## config.mk

```make
export PLATFORM = asap7
export DESIGN_NAME = load_store_unit
export DESIGN_NICKNAME = d
export VERILOG_FILES = /design/src/rtl/load_store_unit.sv
export SDC_FILE = /design/constraint.sdc
export NUM_CORES = 1
export LEC_CHECK = 0
export BUFFER_PORTS_ARGS = -buffer_cell BUFx4_ASAP7_75t_R
export CAP_MARGIN = 20
export CELL_PAD_IN_SITES_DETAIL_PLACEMENT = 1
export CELL_PAD_IN_SITES_GLOBAL_PLACEMENT = 1
export CORE_MARGIN = 2
export CORE_UTILIZATION = 42
export CORNER = TC
export DETAILED_ROUTE_END_ITERATION = 8
export GPL_TIMING_DRIVEN = 1
export HOLD_SLACK_MARGIN = 3.0
export PLACE_DENSITY = 0.86
export SYNTH_ARGS = -nofsm -noshare
export SYNTH_HDL_FRONTEND = slang
export SYNTH_SLANG_ARGS = --single-unit
```

## constraint.sdc

```tcl
# times in ps, capacitances in fF
create_clock -name clk -period 470 [get_ports clk]
set_input_delay 141 -clock clk [delete_from_list [all_inputs] [get_ports clk]]
set_output_delay 141 -clock clk [all_outputs]
set_load 2 [all_outputs]
```

## src/rtl/load_store_unit.sv

```systemverilog
// Load/store unit: bridges the core datapath to a req/gnt/rvalid data bus,
// stalling the core while a transfer is outstanding.
module load_store_unit #(
    parameter int unsigned TIMEOUT = 255
) (
    input  logic        clk,
    input  logic        reset,
    input  logic        MemRead,
    input  logic        MemWrite,
    input  logic [2:0]  Funct3,
    input  logic [31:0] ALUResult,
    input  logic [31:0] WriteData,
    output logic [31:0] ReadData,
    output logic        Stall,
    output logic        AccessFault,
    output logic        bus_req,
    output logic        bus_we,
    output logic [31:0] bus_addr,
    output logic [3:0]  bus_be,
    output logic [31:0] bus_wdata,
    input  logic        bus_gnt,
    input  logic        bus_rvalid,
    input  logic [31:0] bus_rdata
);

    localparam logic [1:0] S_IDLE = 2'd0;
    localparam logic [1:0] S_REQ  = 2'd1;
    localparam logic [1:0] S_WAIT = 2'd2;
    localparam logic [1:0] S_DONE = 2'd3;

    localparam logic [15:0] TO = 16'(TIMEOUT);

    logic [1:0]  state;
    logic [2:0]  f3_q;
    logic [1:0]  off_q;
    logic [15:0] cnt;
    logic        fault_q;

    logic        access;
    logic        legal;
    logic        aligned;
    logic        start;
    logic        timeout_hit;
    logic [3:0]  be_n;
    logic [31:0] wdata_n;
    logic [31:0] shifted;
    logic [15:0] half;
    logic [31:0] ld_data;

    assign access = MemRead | MemWrite;

    always_comb begin
        legal   = 1'b0;
        aligned = 1'b1;
        be_n    = 4'b1111;
        wdata_n = WriteData;
        unique case (Funct3)
            3'b000, 3'b001, 3'b010: legal = 1'b1;
            3'b100, 3'b101:         legal = MemRead;
            default:                legal = 1'b0;
        endcase
        unique case (Funct3[1:0])
            2'b00: begin
                be_n    = 4'b0001 << ALUResult[1:0];
                wdata_n = {4{WriteData[7:0]}};
            end
            2'b01: begin
                aligned = ~ALUResult[0];
                be_n    = ALUResult[1] ? 4'b1100 : 4'b0011;
                wdata_n = {2{WriteData[15:0]}};
            end
            default: aligned = (ALUResult[1:0] == 2'b00);
        endcase
    end

    assign start = (state == S_IDLE) && access && legal && aligned;

    assign Stall = start || (state == S_REQ) || (state == S_WAIT);
    assign AccessFault = fault_q ||
        ((state == S_IDLE) && access && !(legal && aligned));
    assign bus_req = (state == S_REQ);

    // Watchdog fires on the cycle that would be the TIMEOUT-th busy cycle.
    assign timeout_hit = (TO != 16'd0) && ((cnt + 16'd1) == TO);

    always_comb begin
        shifted = bus_rdata >> {off_q, 3'b000};
        half    = off_q[1] ? bus_rdata[31:16] : bus_rdata[15:0];
        unique case (f3_q)
            3'b000:  ld_data = {{24{shifted[7]}}, shifted[7:0]};
            3'b001:  ld_data = {{16{half[15]}}, half};
            3'b100:  ld_data = {24'd0, shifted[7:0]};
            3'b101:  ld_data = {16'd0, half};
            default: ld_data = bus_rdata;
        endcase
    end

    always_ff @(posedge clk or negedge reset) begin
        if (!reset) begin
            state     <= S_IDLE;
            f3_q      <= 3'd0;
            off_q     <= 2'd0;
            cnt       <= 16'd0;
            fault_q   <= 1'b0;
            ReadData  <= 32'd0;
            bus_we    <= 1'b0;
            bus_addr  <= 32'd0;
            bus_be    <= 4'd0;
            bus_wdata <= 32'd0;
        end else begin
            fault_q <= 1'b0;
            unique case (state)
                S_IDLE: begin
                    if (start) begin
                        bus_addr  <= {ALUResult[31:2], 2'b00};
                        bus_we    <= MemWrite;
                        bus_be    <= be_n;
                        bus_wdata <= wdata_n;
                        f3_q      <= Funct3;
                        off_q     <= ALUResult[1:0];
                        cnt       <= 16'd0;
                        state     <= S_REQ;
                    end
                end
                S_REQ: begin
                    if (timeout_hit) begin
                        fault_q  <= 1'b1;
                        ReadData <= 32'd0;
                        state    <= S_DONE;
                    end else begin
                        cnt <= cnt + 16'd1;
                        if (bus_gnt) begin
                            state <= S_WAIT;
                        end
                    end
                end
                S_WAIT: begin
                    if (bus_rvalid) begin
                        if (!bus_we) begin
                            ReadData <= ld_data;
                        end
                        state <= S_DONE;
                    end else if (timeout_hit) begin
                        fault_q  <= 1'b1;
                        ReadData <= 32'd0;
                        state    <= S_DONE;
                    end else begin
                        cnt <= cnt + 16'd1;
                    end
                end
                default: state <= S_IDLE;
            endcase
        end
    end

endmodule

```

==> results of run 1 <==
==> synth_stat cells <==
library cell             instances
NAND2x1_ASAP7_75t_R             31
NOR3x1_ASAP7_75t_R               2
TIEHIx1_ASAP7_75t_R              1
BUFx6f_ASAP7_75t_R               1
TIELOx1_ASAP7_75t_R              1
BUFx2_ASAP7_75t_R               38
OR4x1_ASAP7_75t_R                9
NOR2x1_ASAP7_75t_R               6
AOI22x1_ASAP7_75t_R              3
OAI22x1_ASAP7_75t_R             29
OAI21x1_ASAP7_75t_R             16
BUFx3_ASAP7_75t_R                2
DFFASRHQNx1_ASAP7_75t_R        123
AND3x1_ASAP7_75t_R              11
AO32x1_ASAP7_75t_R               2
AND4x1_ASAP7_75t_R               6
OR3x1_ASAP7_75t_R               25
AOI211x1_ASAP7_75t_R             1
AO221x1_ASAP7_75t_R              4
OR2x2_ASAP7_75t_R               25
BUFx5_ASAP7_75t_R                1
OA211x2_ASAP7_75t_R             27
AOI21x1_ASAP7_75t_R             19
OR5x1_ASAP7_75t_R                2
XOR2x2_ASAP7_75t_R               1
AND2x2_ASAP7_75t_R              64
XNOR2x2_ASAP7_75t_R              1
OR2x6_ASAP7_75t_R                1
AOI221x1_ASAP7_75t_R             2
AND3x2_ASAP7_75t_R               1
AO21x1_ASAP7_75t_R              90
OA31x2_ASAP7_75t_R               2
OR3x2_ASAP7_75t_R                1
BUFx12f_ASAP7_75t_R              4
OA21x2_ASAP7_75t_R              53
BUFx4f_ASAP7_75t_R               1
AO31x2_ASAP7_75t_R               2
INVx1_ASAP7_75t_R              158
==> cell usage in the layout (no fill, tap or decap), types with 19 or more instances in the layout <==
cell type / instances
AO21x1_ASAP7_75t_R: 89
DFFASRHQNx1_ASAP7_75t_R: 123
OR3x1_ASAP7_75t_R: 25
TIEHIx1_ASAP7_75t_R: 123
OA21x2_ASAP7_75t_R: 53
INVx1_ASAP7_75t_R: 158
AND2x2_ASAP7_75t_R: 64
AOI21x1_ASAP7_75t_R: 19
OAI22x1_ASAP7_75t_R: 29
BUFx10_ASAP7_75t_R: 19
BUFx4_ASAP7_75t_R: 207
OA211x2_ASAP7_75t_R: 27
OR2x2_ASAP7_75t_R: 25
NAND2x1_ASAP7_75t_R: 30
==> area by class of cell <==
cell class / count / area [µm²]
fillers: 1777 / 104
flip-flops and latches: 123 / 46.6
multi-input cells: 436 / 44.5
repair buffers: 227 / 23.0
inverters: 158 / 6.91
tie cells: 125 / 5.47
clock buffers: 22 / 4.23
well taps: 114 / 3.32
clock inverters: 10 / 0.977
==> power by group <==
| group | internal, mW | leakage [nW] | switching [mW] | total, mW |
|---|---|---|---|---|
| registers | 0.487 | 20.9 | 0.0834 | 0.570 |
| logic | 0.499 | 73.9 | 0.455 | 0.954 |
| clock network | 0.196 | 7.46 | 0.142 | 0.338 |
| total | 1.18 | 102 | 0.680 | 1.86 |
==> sequential cells by signal, indices dropped and copies added (netlist names) <==
| signal | count |
|---|---|
| ReadData | 32 |
| bus_wdata | 32 |
| bus_addr | 30 |
| cnt | 16 |
| bus_be | 4 |
| f3_q | 3 |
| off_q | 2 |
| state | 2 |
| bus_we | 1 |
| fault_q | 1 |
==> cell families (layout without fill, tap and decap cells) <==
kind of cell,Yosys count,count (layout),share of synthesized area
flops,123,123,0.455
xor+xnor,2,2,0.00313
compound gates,250,250,0.268
other cells,2,125,0.000854
simple gates,184,184,0.162
buf+inv,205,417,0.110
==> timing repair <==
| item | in CTS | in global routing |
|---|---|---|
| endpoints found under the setup margin | 0 | 1 |
| hold buffers | 0 | 0 |
| gates resized for setup | 0 | 1 |
==> how the worst max path moves through the flow <==
stage,from,to,slack (ps),cells after the start
after floorplan,Funct3[2],Stall,35,5
after global placement,ALUResult[1],Stall,40,5
after detailed placement,ALUResult[1],Stall,40,5
after CTS,state[0]$_DFFE_PN0P_,Stall,7,5
after global routing,state[1]$_DFFE_PN0P_,Stall,-0.2,5
final,state[1]$_DFFE_PN0P_,Stall,15,5
==> routing by layer <==
metal,track usage,wire (µm),vias up
M1,-,-,3027
M2,0.188,1030,4497
M3,0.176,1370,529
M4,0.0499,358,136
M5,0.0339,172,2
M6,0,0,0
M7,0,0,-
==> stage by stage <==
step | instance area [µm²] | instances | setup WS, ps
3_5_place_dp | 130 | 1183 | 39.6
3_3_place_gp | 130 | 1183 | 39.8
6_report | 135 | 1215 | 14.9
2_1_floorplan | 108 | 889 | 34.7
4_1_cts | 135 | 1215 | 7.26
5_1_grt | 135 | 1215 | -0.222
==> summary by stage, run 1 <==
Run status
The run finished with clean final reports.

Clock network
The number of H-tree levels is 4. The number of sinks handled by clock tree synthesis is approximately 120. The number of setup buffers added after CTS is 0. Clock-pin slew was measured on the worst setup and hold paths at about 17 ps. The CTS tree is done. The maximum count of clock buffers along a single path is 2. The number of buffers created by CTS is 17. The clock root buffer master is BUFx4_ASAP7_75t_R. The clock latency at the later pin of the worst-skew pair is between 80 and 90 ps.

Layout
Measured on the finished design, the core utilization comes to 0.564. The antenna diode count is 0. The ratio of cells with drive above 1 in the final layout is 0.399.

The area added between synthesis and finish is 31.9%. The number of nets in the final layout is about 1200.

Detailed routing
The DRC violation count after routing is 0. The number of routed nets with antenna violations is 0. The number of optimization iterations in the first detailed-route pass is 4. The first routing iteration left 260 violations. The routed via count is approximately 8000.

After detailed routing, the total wire length is approximately 2900 µm. The via-per-instance ratio is around 6.7. The average wire per cell in the routed design is 2.41 µm.

Timing
On the final layout, the worst clock skew is between 5 and 6 ps. The post-route minimum period is ~460 ps. Setup violations remaining at the end of the flow were counted as 0. For the pin with the worst max-slew slack, the measured transition is ~190 ps. The part of the cycle the worst path needs is 0.968. The setup TNS is 0 ps. Across all hold checks on the routed design, the worst slack comes to between 50 and 60 ps. The worst pin sits at a relative slew slack of 0.411.

The number of slew-limit violations in the final report came to 0. The hold violation total from the final report is 0. The upper clock frequency limit is 2200 MHz.

Logic synthesis
Yosys attributes the largest share of cell area to DFFASRHQNx1_ASAP7_75t_R, AO21x1_ASAP7_75t_R, INVx1_ASAP7_75t_R. The share of synthesized area occupied by flip-flops and latches is 0.455. The number of distinct standard cells referenced by the synthesized netlist is 38. In this run the cell area of the synthesized design comes to between 100 and 150 µm².

The post-synthesis cell count is roughly 770. The cell accounting for the most synthesized area is DFFASRHQNx1_ASAP7_75t_R. The flop and latch count out of synthesis is approximately 120. The area fraction of the dominant cell type after synthesis is 0.455. The count of warnings emitted by yosys is 1. Dividing the synthesized area by the synthesized cell count gives 0.134 µm².

GRT
The global-route wire length before repair is approximately 4500 µm. The maximum number of pins on one net before global-route repair is 75. The number of global-route vias before repair is between 7000 and 8000. The remaining global-route overflow is 0. The all-layer global routing usage is 0.0909.

Setup path
On the worst path, the slowest cell contributes a delay of ~80 ps. The largest fanout on the critical path is 7. Traced cell by cell, the critical path runs through INVx1 > NAND2x1 > NAND2x1 > OR2x2 > BUFx4. The category of the most critical setup path is flop to output pin. Among cell families on the critical path, the largest total delay comes from simple AND/OR/NAND/NOR gates.

The worst register-to-register path begins at cnt[2]$_DFFE_PN0P_. STA classifies the critical path endpoint as an output pin. The most used cell along the critical path is NAND2x1_ASAP7_75t_R. The number of buffer and inverter instances along the worst setup path is 2.

For this design, the slowest cell found on the critical path is DFFASRHQNx1_ASAP7_75t_R. The worst reg-to-reg setup slack is around 43 ps. Counting cells, the worst reg-to-reg path comes to 7. The kind of launch point of the worst setup path is a flop.

The critical register-to-register path endpoint is cnt[15]$_DFFE_PN0P_. The required time at the endpoint of the critical path is 329 ps. For the worst setup path, the data arrival time is roughly 310 ps.

Power
The maximum VDD drop is about 4.7 mV. The leakage power of the design is around 100 nW. The power density of the placed cells is between 10000 and 15000 nW/µm².

The design draws approximately 1.9 mW.

Floorplan
roughly 210 I/O pins were placed. The number of cell rows is 57. The die covers a little under 400 µm². The initial core utilization is 0.428.

The die is 19.6 µm wide. The core region is around 240 µm². The floorplan step set the die height to 19.6 µm.

Hold path
The worst hold path terminates at ReadData[24]$_DFFE_PN0P_. The tightest min-delay check is of the flop to flop type. The worst min-delay path startpoint is ReadData[24]$_DFFE_PN0P_. The cell count of the worst hold path is 1.

Place
The count of buffers from port buffering is 206. The placed wire-length estimate after detailed placement is around 2300 µm. The congestion estimate from routability-driven global placement came to roughly 0.55.

Flow run
The tool flagged a number of max-cap violations equal to 0.
No activity file was read; power rests on OpenSTA's default activity.
==> run 2, diff against run 1 <==
CELL_PAD_IN_SITES_DETAIL_PLACEMENT = 0   (was 1)
==> summary by stage, run 2 (synthesis gave the netlist of run 1 again) <==
Place
The count of buffers from port buffering is 206. Routability-driven placement finished with a final weighted congestion of 0.554. Counting tap cells, the placed design contains a total of 1183 instances. The placed wire-length estimate after detailed placement is 2080 µm.

Power
The power density of the placed cells is around 14000 nW/µm². For this design the static power due to leakage is 102 nW. The internal power of the cells totals 1.16 mW. The share of total power dissipated in the clock network is 0.175. Of the total power, the share spent switching nets is 0.365. The maximum VDD drop is 4.59 mV.

The sequential share of power is 0.310. The fraction of power consumed by combinational cells is 0.515. In this run the power spent charging and discharging nets is between 600 and 700 µW.

Clock network
The maximum count of clock buffers along a single path is 2. The tree is rooted in a BUFx4_ASAP7_75t_R. The hold-fix buffer count after cts is 0. The CTS tree is done.

At the later pin of the worst-skew pair, clock insertion delay measures between 80 and 90 ps. Post-CTS repair changed the size of 0 cells. The clock transition at the registers of the reported paths is between 15 and 20 ps. CTS built an H-tree with a depth of 4.

The clock drives roughly 120 sinks. Once the clock tree was built, the setup fixing pass inserted 0 buffers. Clock tree synthesis inserted a total of 17 buffers.

Detailed routing
The routed layout has about 8000 vias. The average wire per cell in the routed design is between 2 and 2.5 µm. The final layout contains routed wiring with a total length of ~2700 µm. The number of DRC violations after detailed-routing iteration 0 is between 200 and 300. The via-per-instance ratio is roughly 6.6. Once detail routing completed, the nets flagged for antenna violations numbered 0.

The number of optimization iterations in the first detailed-route pass is 4. The DRC violation count after routing is 0.

Hold path
The class of the tightest hold or removal check is flop to flop.

Floorplan
The die extent in y is between 15 and 20 µm. The initial core utilization is 0.428. In this run the core area contains 57 standard-cell rows. The placeable core region is about 240 µm². The floorplan die area is between 300 and 400 µm². The number of ports placed on the die boundary is ~210. The floorplan step set the die width to 19.6 µm.

Timing
Derived from the worst setup path, the maximum achievable clock frequency is around 2200 MHz. For the final routed database, the setup TNS stands at 0 ps. Headroom to the max-slew limit came out at 0.397. Setup repair after global routing left no endpoint under its margin. The smallest hold slack is ~56 ps. The hold violation total from the final report is 0. Dividing the final minimum period by the clock period gives 0.974. Clock skew on the completed layout was measured at approximately 5.5 ps.

The routed design could run at a clock period as short as 458 ps. For the pin with the worst max-slew slack, the measured transition is around 190 ps. Setup violations remaining at the end of the flow were counted as 0. The number of slew-limit violations in the final report is 0.

Layout
The area taken by flip-flops and latches is around 47 µm². The area added between synthesis and finish is 31.5%. The final layout contains ~1200 nets. The number of non-filler instances in the completed layout is 1215. The ratio of cells with drive above 1 in the final layout is 0.398.

After filler insertion, the fill cell instance count of the layout stands at 1338. In the layout the commonest cells are BUFx4_ASAP7_75t_R, INVx1_ASAP7_75t_R, DFFASRHQNx1_ASAP7_75t_R, TIEHIx1_ASAP7_75t_R, AO21x1_ASAP7_75t_R. The library cell used most frequently in the layout, excluding fill and tap cells, is BUFx4_ASAP7_75t_R. The largest registers in the layout are ReadData: 32 flops, bus_wdata: 32 flops, bus_addr: 30 flops.

The number of antenna diodes in the final layout is 0. The multi-input combinational cells in the finished layout cover a total of approximately 44 µm².

Setup path
For the worst setup path, the data arrival time is 317 ps. Along the worst path, the maximum fanout reaches 10. The type of destination of the critical path is an output pin. The kind of launch point of the worst setup path is a flop. The required time at the endpoint of the critical path is 329 ps. The category of the most critical setup path is flop to output pin.

GRT
Summed over all layers, the global routing overflow is 0. The all-layer global routing usage is 0.0844. The number of global-route vias before repair came to 7500. Entering global routing, the biggest net connects between 70 and 80 pins. The first global-routing pass estimated roughly 4200 µm of wire.

Run status
The run finished with clean final reports.

Flow run
The max-capacitance violation count is 0.
-- run 2: critical path, stage by stage (launching register included) --
cell and delay (ps):
DFFASRHQNx1_ASAP7_75t_R 80, INVx1_ASAP7_75t_R 29, NAND2x1_ASAP7_75t_R 49, NAND2x1_ASAP7_75t_R 20, OR2x2_ASAP7_75t_R 26, BUFx4_ASAP7_75t_R 27
-- run 2: routing by layer --
metal / GRT usage / vias up / routed length, µm
M7: 0 / - / 0
M6: 0 / 0 / 0
M5: 0.0327 / 2 / 161
M4: 0.0421 / 132 / 319
M3: 0.156 / 499 / 1220
M2: 0.186 / 4368 / 1000
M1: - / 3027 / -
-- run 2: final cells by class --
class	instances	area share
Tap cell	114	0.0247
Inverter	158	0.0513
Clock inverter	12	0.00812
Sequential cell	123	0.346
Timing Repair Buffer	227	0.171
Multi-Input combinational cell	436	0.330
Clock buffer	20	0.0284
Tie cell	125	0.0406
-- run 2: path summary, 6_finish.rpt --
path,endpoint,slack (ps),startpoint,depth (start not counted)
max,Stall,12,state[0]$_DFFE_PN0P_,5
min,ReadData[15]$_DFFE_PN0P_,56,ReadData[15]$_DFFE_PN0P_,1
max reg2reg,cnt[15]$_DFFE_PN0P_,43,cnt[2]$_DFFE_PN0P_,7
min reg2reg,ReadData[15]$_DFFE_PN0P_,56,ReadData[15]$_DFFE_PN0P_,1
max in group asynchronous,ReadData[23]$_DFFE_PN0P_,267,reset,2
min in group asynchronous,bus_addr[17]$_DFFE_PN0P_,67,reset,1
-- run 2: metrics by stage --
stage,utilization,worst slack (ps),power [mW],instance area [µm²]
floorplan,-,34.7,1.21,108
global placement,0.542,39.8,1.52,130
detailed placement,0.542,39.5,1.53,130
CTS,0.563,12.6,1.85,135
global route,0.563,1.70,1.90,135
finish,0.563,12.4,1.83,135
-- run 2: power by group through the flow --
| stage | logic [mW] | clock network [mW] | registers (mW) |
|---|---|---|---|
| after floorplan | 0.645 | 0 | 0.563 |
| after global placement | 0.948 | 0 | 0.574 |
| after detailed placement | 0.951 | 0 | 0.575 |
| after CTS | 0.954 | 0.325 | 0.569 |
| after global routing | 0.991 | 0.335 | 0.577 |
| final | 0.944 | 0.321 | 0.568 |
==> run 3, diff against run 2 <==
clock period = 430 ps   (was 470 ps; I/O delays follow)
==> summary by stage, run 3 (synthesis gave the netlist of run 1 again) <==
Clock network
The number of sinks handled by clock tree synthesis is around 120. The later pin in the worst-skew pair is clocked with a latency of around 83 ps. The CTS tree is done.

The clock transition at the registers of the reported paths is 15 ps. Counting the buffers created by CTS gives 17. The clock root buffer master is BUFx4_ASAP7_75t_R.

The H-tree was split into 4 levels. The maximum count of clock buffers along a single path is 2. The hold-fix buffer count after cts is 0.

Timing
The hold violation total from the final report is 0. The setup TNS is 0 ps. The clock arrives with approximately 5.5 ps of skew. Based on the critical path, the design can be clocked at up to 2400 MHz. The actual slew at the worst max-slew pin is between 150 and 200 ps. The number of slew-limit violations in the final report was 0.

Dividing the final minimum period by the clock period gives 0.971. Setup slack closes at between 10 and 15 ps. The count of final setup violators is 0. The post-route minimum period is 417 ps. Setup repair after global routing left no endpoint under its margin.

The worst pin sits at a relative slew slack of 0.501.

Place
The wire-length estimate of the detail-placed layout is 2080 µm. The routability congestion estimate from global placement is roughly 0.56. The minimum setup slack after placement is roughly 22 ps. The count of buffers from port buffering is 206.

Setup path
The worst reg-to-reg setup slack is approximately 24 ps. For the worst setup path, the data required time is approximately 300 ps. The type of destination of the critical path is an output pin. For the worst flop-to-flop path, the logic depth is 7.

In this run the critical register-to-register path is launched from cnt[9]$_DFFE_PN0P_. The worst setup path is launched from a flop. Of all nets on the critical path, the largest fanout is 5. The arrival time of the worst setup path is 288 ps. The category of the most critical setup path is flop to output pin. The worst register-to-register path ends at cnt[13]$_DFFE_PN0P_.

Floorplan
The initialized floorplan defines 57 standard-cell rows. The initial core utilization is 0.428. The die extent in y is between 15 and 20 µm. In this run the count of I/O pins placed on the die edge is between 200 and 250.

The placeable core region is about 240 µm². The floorplan die area is about 380 µm². The floorplan step set the die width to roughly 20 µm.

GRT
The maximum number of pins on one net before global-route repair is 75. The number of global-route vias before repair is 7451. The all-layer global routing usage is 0.0852. The remaining global-route overflow is 0. The first global-routing pass estimated between 4000 and 5000 µm of wire.

Detailed routing
The number of DRC violations after detailed-routing iteration 0 is approximately 200. The pre-antenna-repair detailed-routing pass consisted of 4 iterations. The routed via count is 8046. After detailed routing, the number of remaining DRC violations is 0. Dividing the detail-routed wire length by the instance count gives 2.25 µm. The final layout contains routed wiring with a total length of approximately 2700 µm. The via-per-instance ratio is ~6.6.

The number of routed nets with antenna violations is 0.

Layout
The most common cell after layout, fill and taps aside is BUFx4_ASAP7_75t_R. The area added between synthesis and finish is 32.1%. The repair_antennas step left the layout with diodes totalling 0. The net count of the finished layout is 1194. Of the cells placed in the final design, the portion with a size suffix greater than 1 is 0.400. Leaving out fill and tap cells, the most frequent cells in the layout are BUFx4_ASAP7_75t_R, INVx1_ASAP7_75t_R, DFFASRHQNx1_ASAP7_75t_R, TIEHIx1_ASAP7_75t_R, AO21x1_ASAP7_75t_R.

In the final layout, the registers with the most flip-flops are ReadData: 32 flops, bus_wdata: 32 flops, bus_addr: 30 flops.

Hold path
Along the worst hold path, the cell count comes to 1. The path with the worst hold slack has its endpoint at ReadData[26]$_DFFE_PN0P_. The worst hold path belongs to the class flop to flop. The worst hold path begins at ReadData[26]$_DFFE_PN0P_.

Power
The leakage power of the design is 103 nW. The power density of the placed cells is approximately 15000 nW/µm². The worst-case IR drop observed on VDD is between 4 and 5 mV.

Run status
The flow ran to the end, and the final reports show no timing, DRC or antenna violations.

Flow run
Across the run, the number of max-cap violations was 0.
run 3: cell types whose count changed in the layout (fill, tap and decap cells not counted), moves of 2 or more:
cell / before / now
INVx3_ASAP7_75t_R: 4 / 2
BUFx8_ASAP7_75t_R: 1 / 4
NAND2x1_ASAP7_75t_R: 31 / 29
NAND2x2_ASAP7_75t_R: 0 / 2
INVx6_ASAP7_75t_R: 2 / 0
BUFx10_ASAP7_75t_R: 17 / 21
INVx5_ASAP7_75t_R: 3 / 0
run 3: what timing repair did:
action,CTS,global route
setup buffers,1,0
gates resized for setup,3,0
setup endpoints to repair,1,0
run 3: worst max-delay path, cell delays in order (launching register included):
cell and delay, ps:
DFFASRHQNx1_ASAP7_75t_R 81, AND2x2_ASAP7_75t_R 36, OAI21x1_ASAP7_75t_R 14, AOI21x1_ASAP7_75t_R 18
OR2x2_ASAP7_75t_R 27, BUFx4_ASAP7_75t_R 27
run 3: how the worst max path moves through the flow:
stage / endpoint / depth (start not counted) / slack [ps] / start
after floorplan: Stall / 5 / 19 / Funct3[2]
after global placement: Stall / 5 / 22 / ALUResult[1]
after detailed placement: Stall / 5 / 22 / ALUResult[1]
after CTS: Stall / 5 / 10 / state[1]$_DFFE_PN0P_
after global routing: Stall / 5 / 3 / state[1]$_DFFE_PN0P_
final: Stall / 5 / 13 / state[1]$_DFFE_PN0P_
run 3: power by group:
part	total [mW]	internal (mW)	switching, mW
registers	0.620	0.532	0.0880
logic	1.04	0.548	0.493
clock network	0.368	0.230	0.138
total	2.03	1.31	0.719
run 3: metrics by stage:
step                      std cells  total power [mW]  area [µm²]  utilization  hold WS [ps]
final                          1214              2.03         135        0.566          56.4
after global routing           1214              2.11         135        0.566          57.6
after CTS                      1214              2.04         135        0.566          57.0
after detailed placement       1183              1.67         130        0.543          56.7
after global placement         1183              1.66         130        0.543          57.0
after floorplan                 889              1.32         108            -          54.8
run 3: final cells by class:
cell class | instances | area (µm²)
clock buffers | 26 | 4.83
well taps | 114 | 3.32
multi-input cells | 436 | 44.6
inverters | 158 | 6.93
repair buffers | 228 | 23.3
fillers | 1371 | 104
flip-flops and latches | 123 | 46.6
tie cells | 125 | 5.47
clock inverters | 4 | 0.321
run 3: metal layers:
layer,track usage,vias up,part of all wire,wire [µm]
M1,-,3027,-,-
M7,0,-,0,0
M3,0.156,513,0.45,1240
M2,0.188,4366,0.37,999
M5,0.0363,2,0.063,172
M4,0.0412,138,0.12,320
M6,0,0,0,0
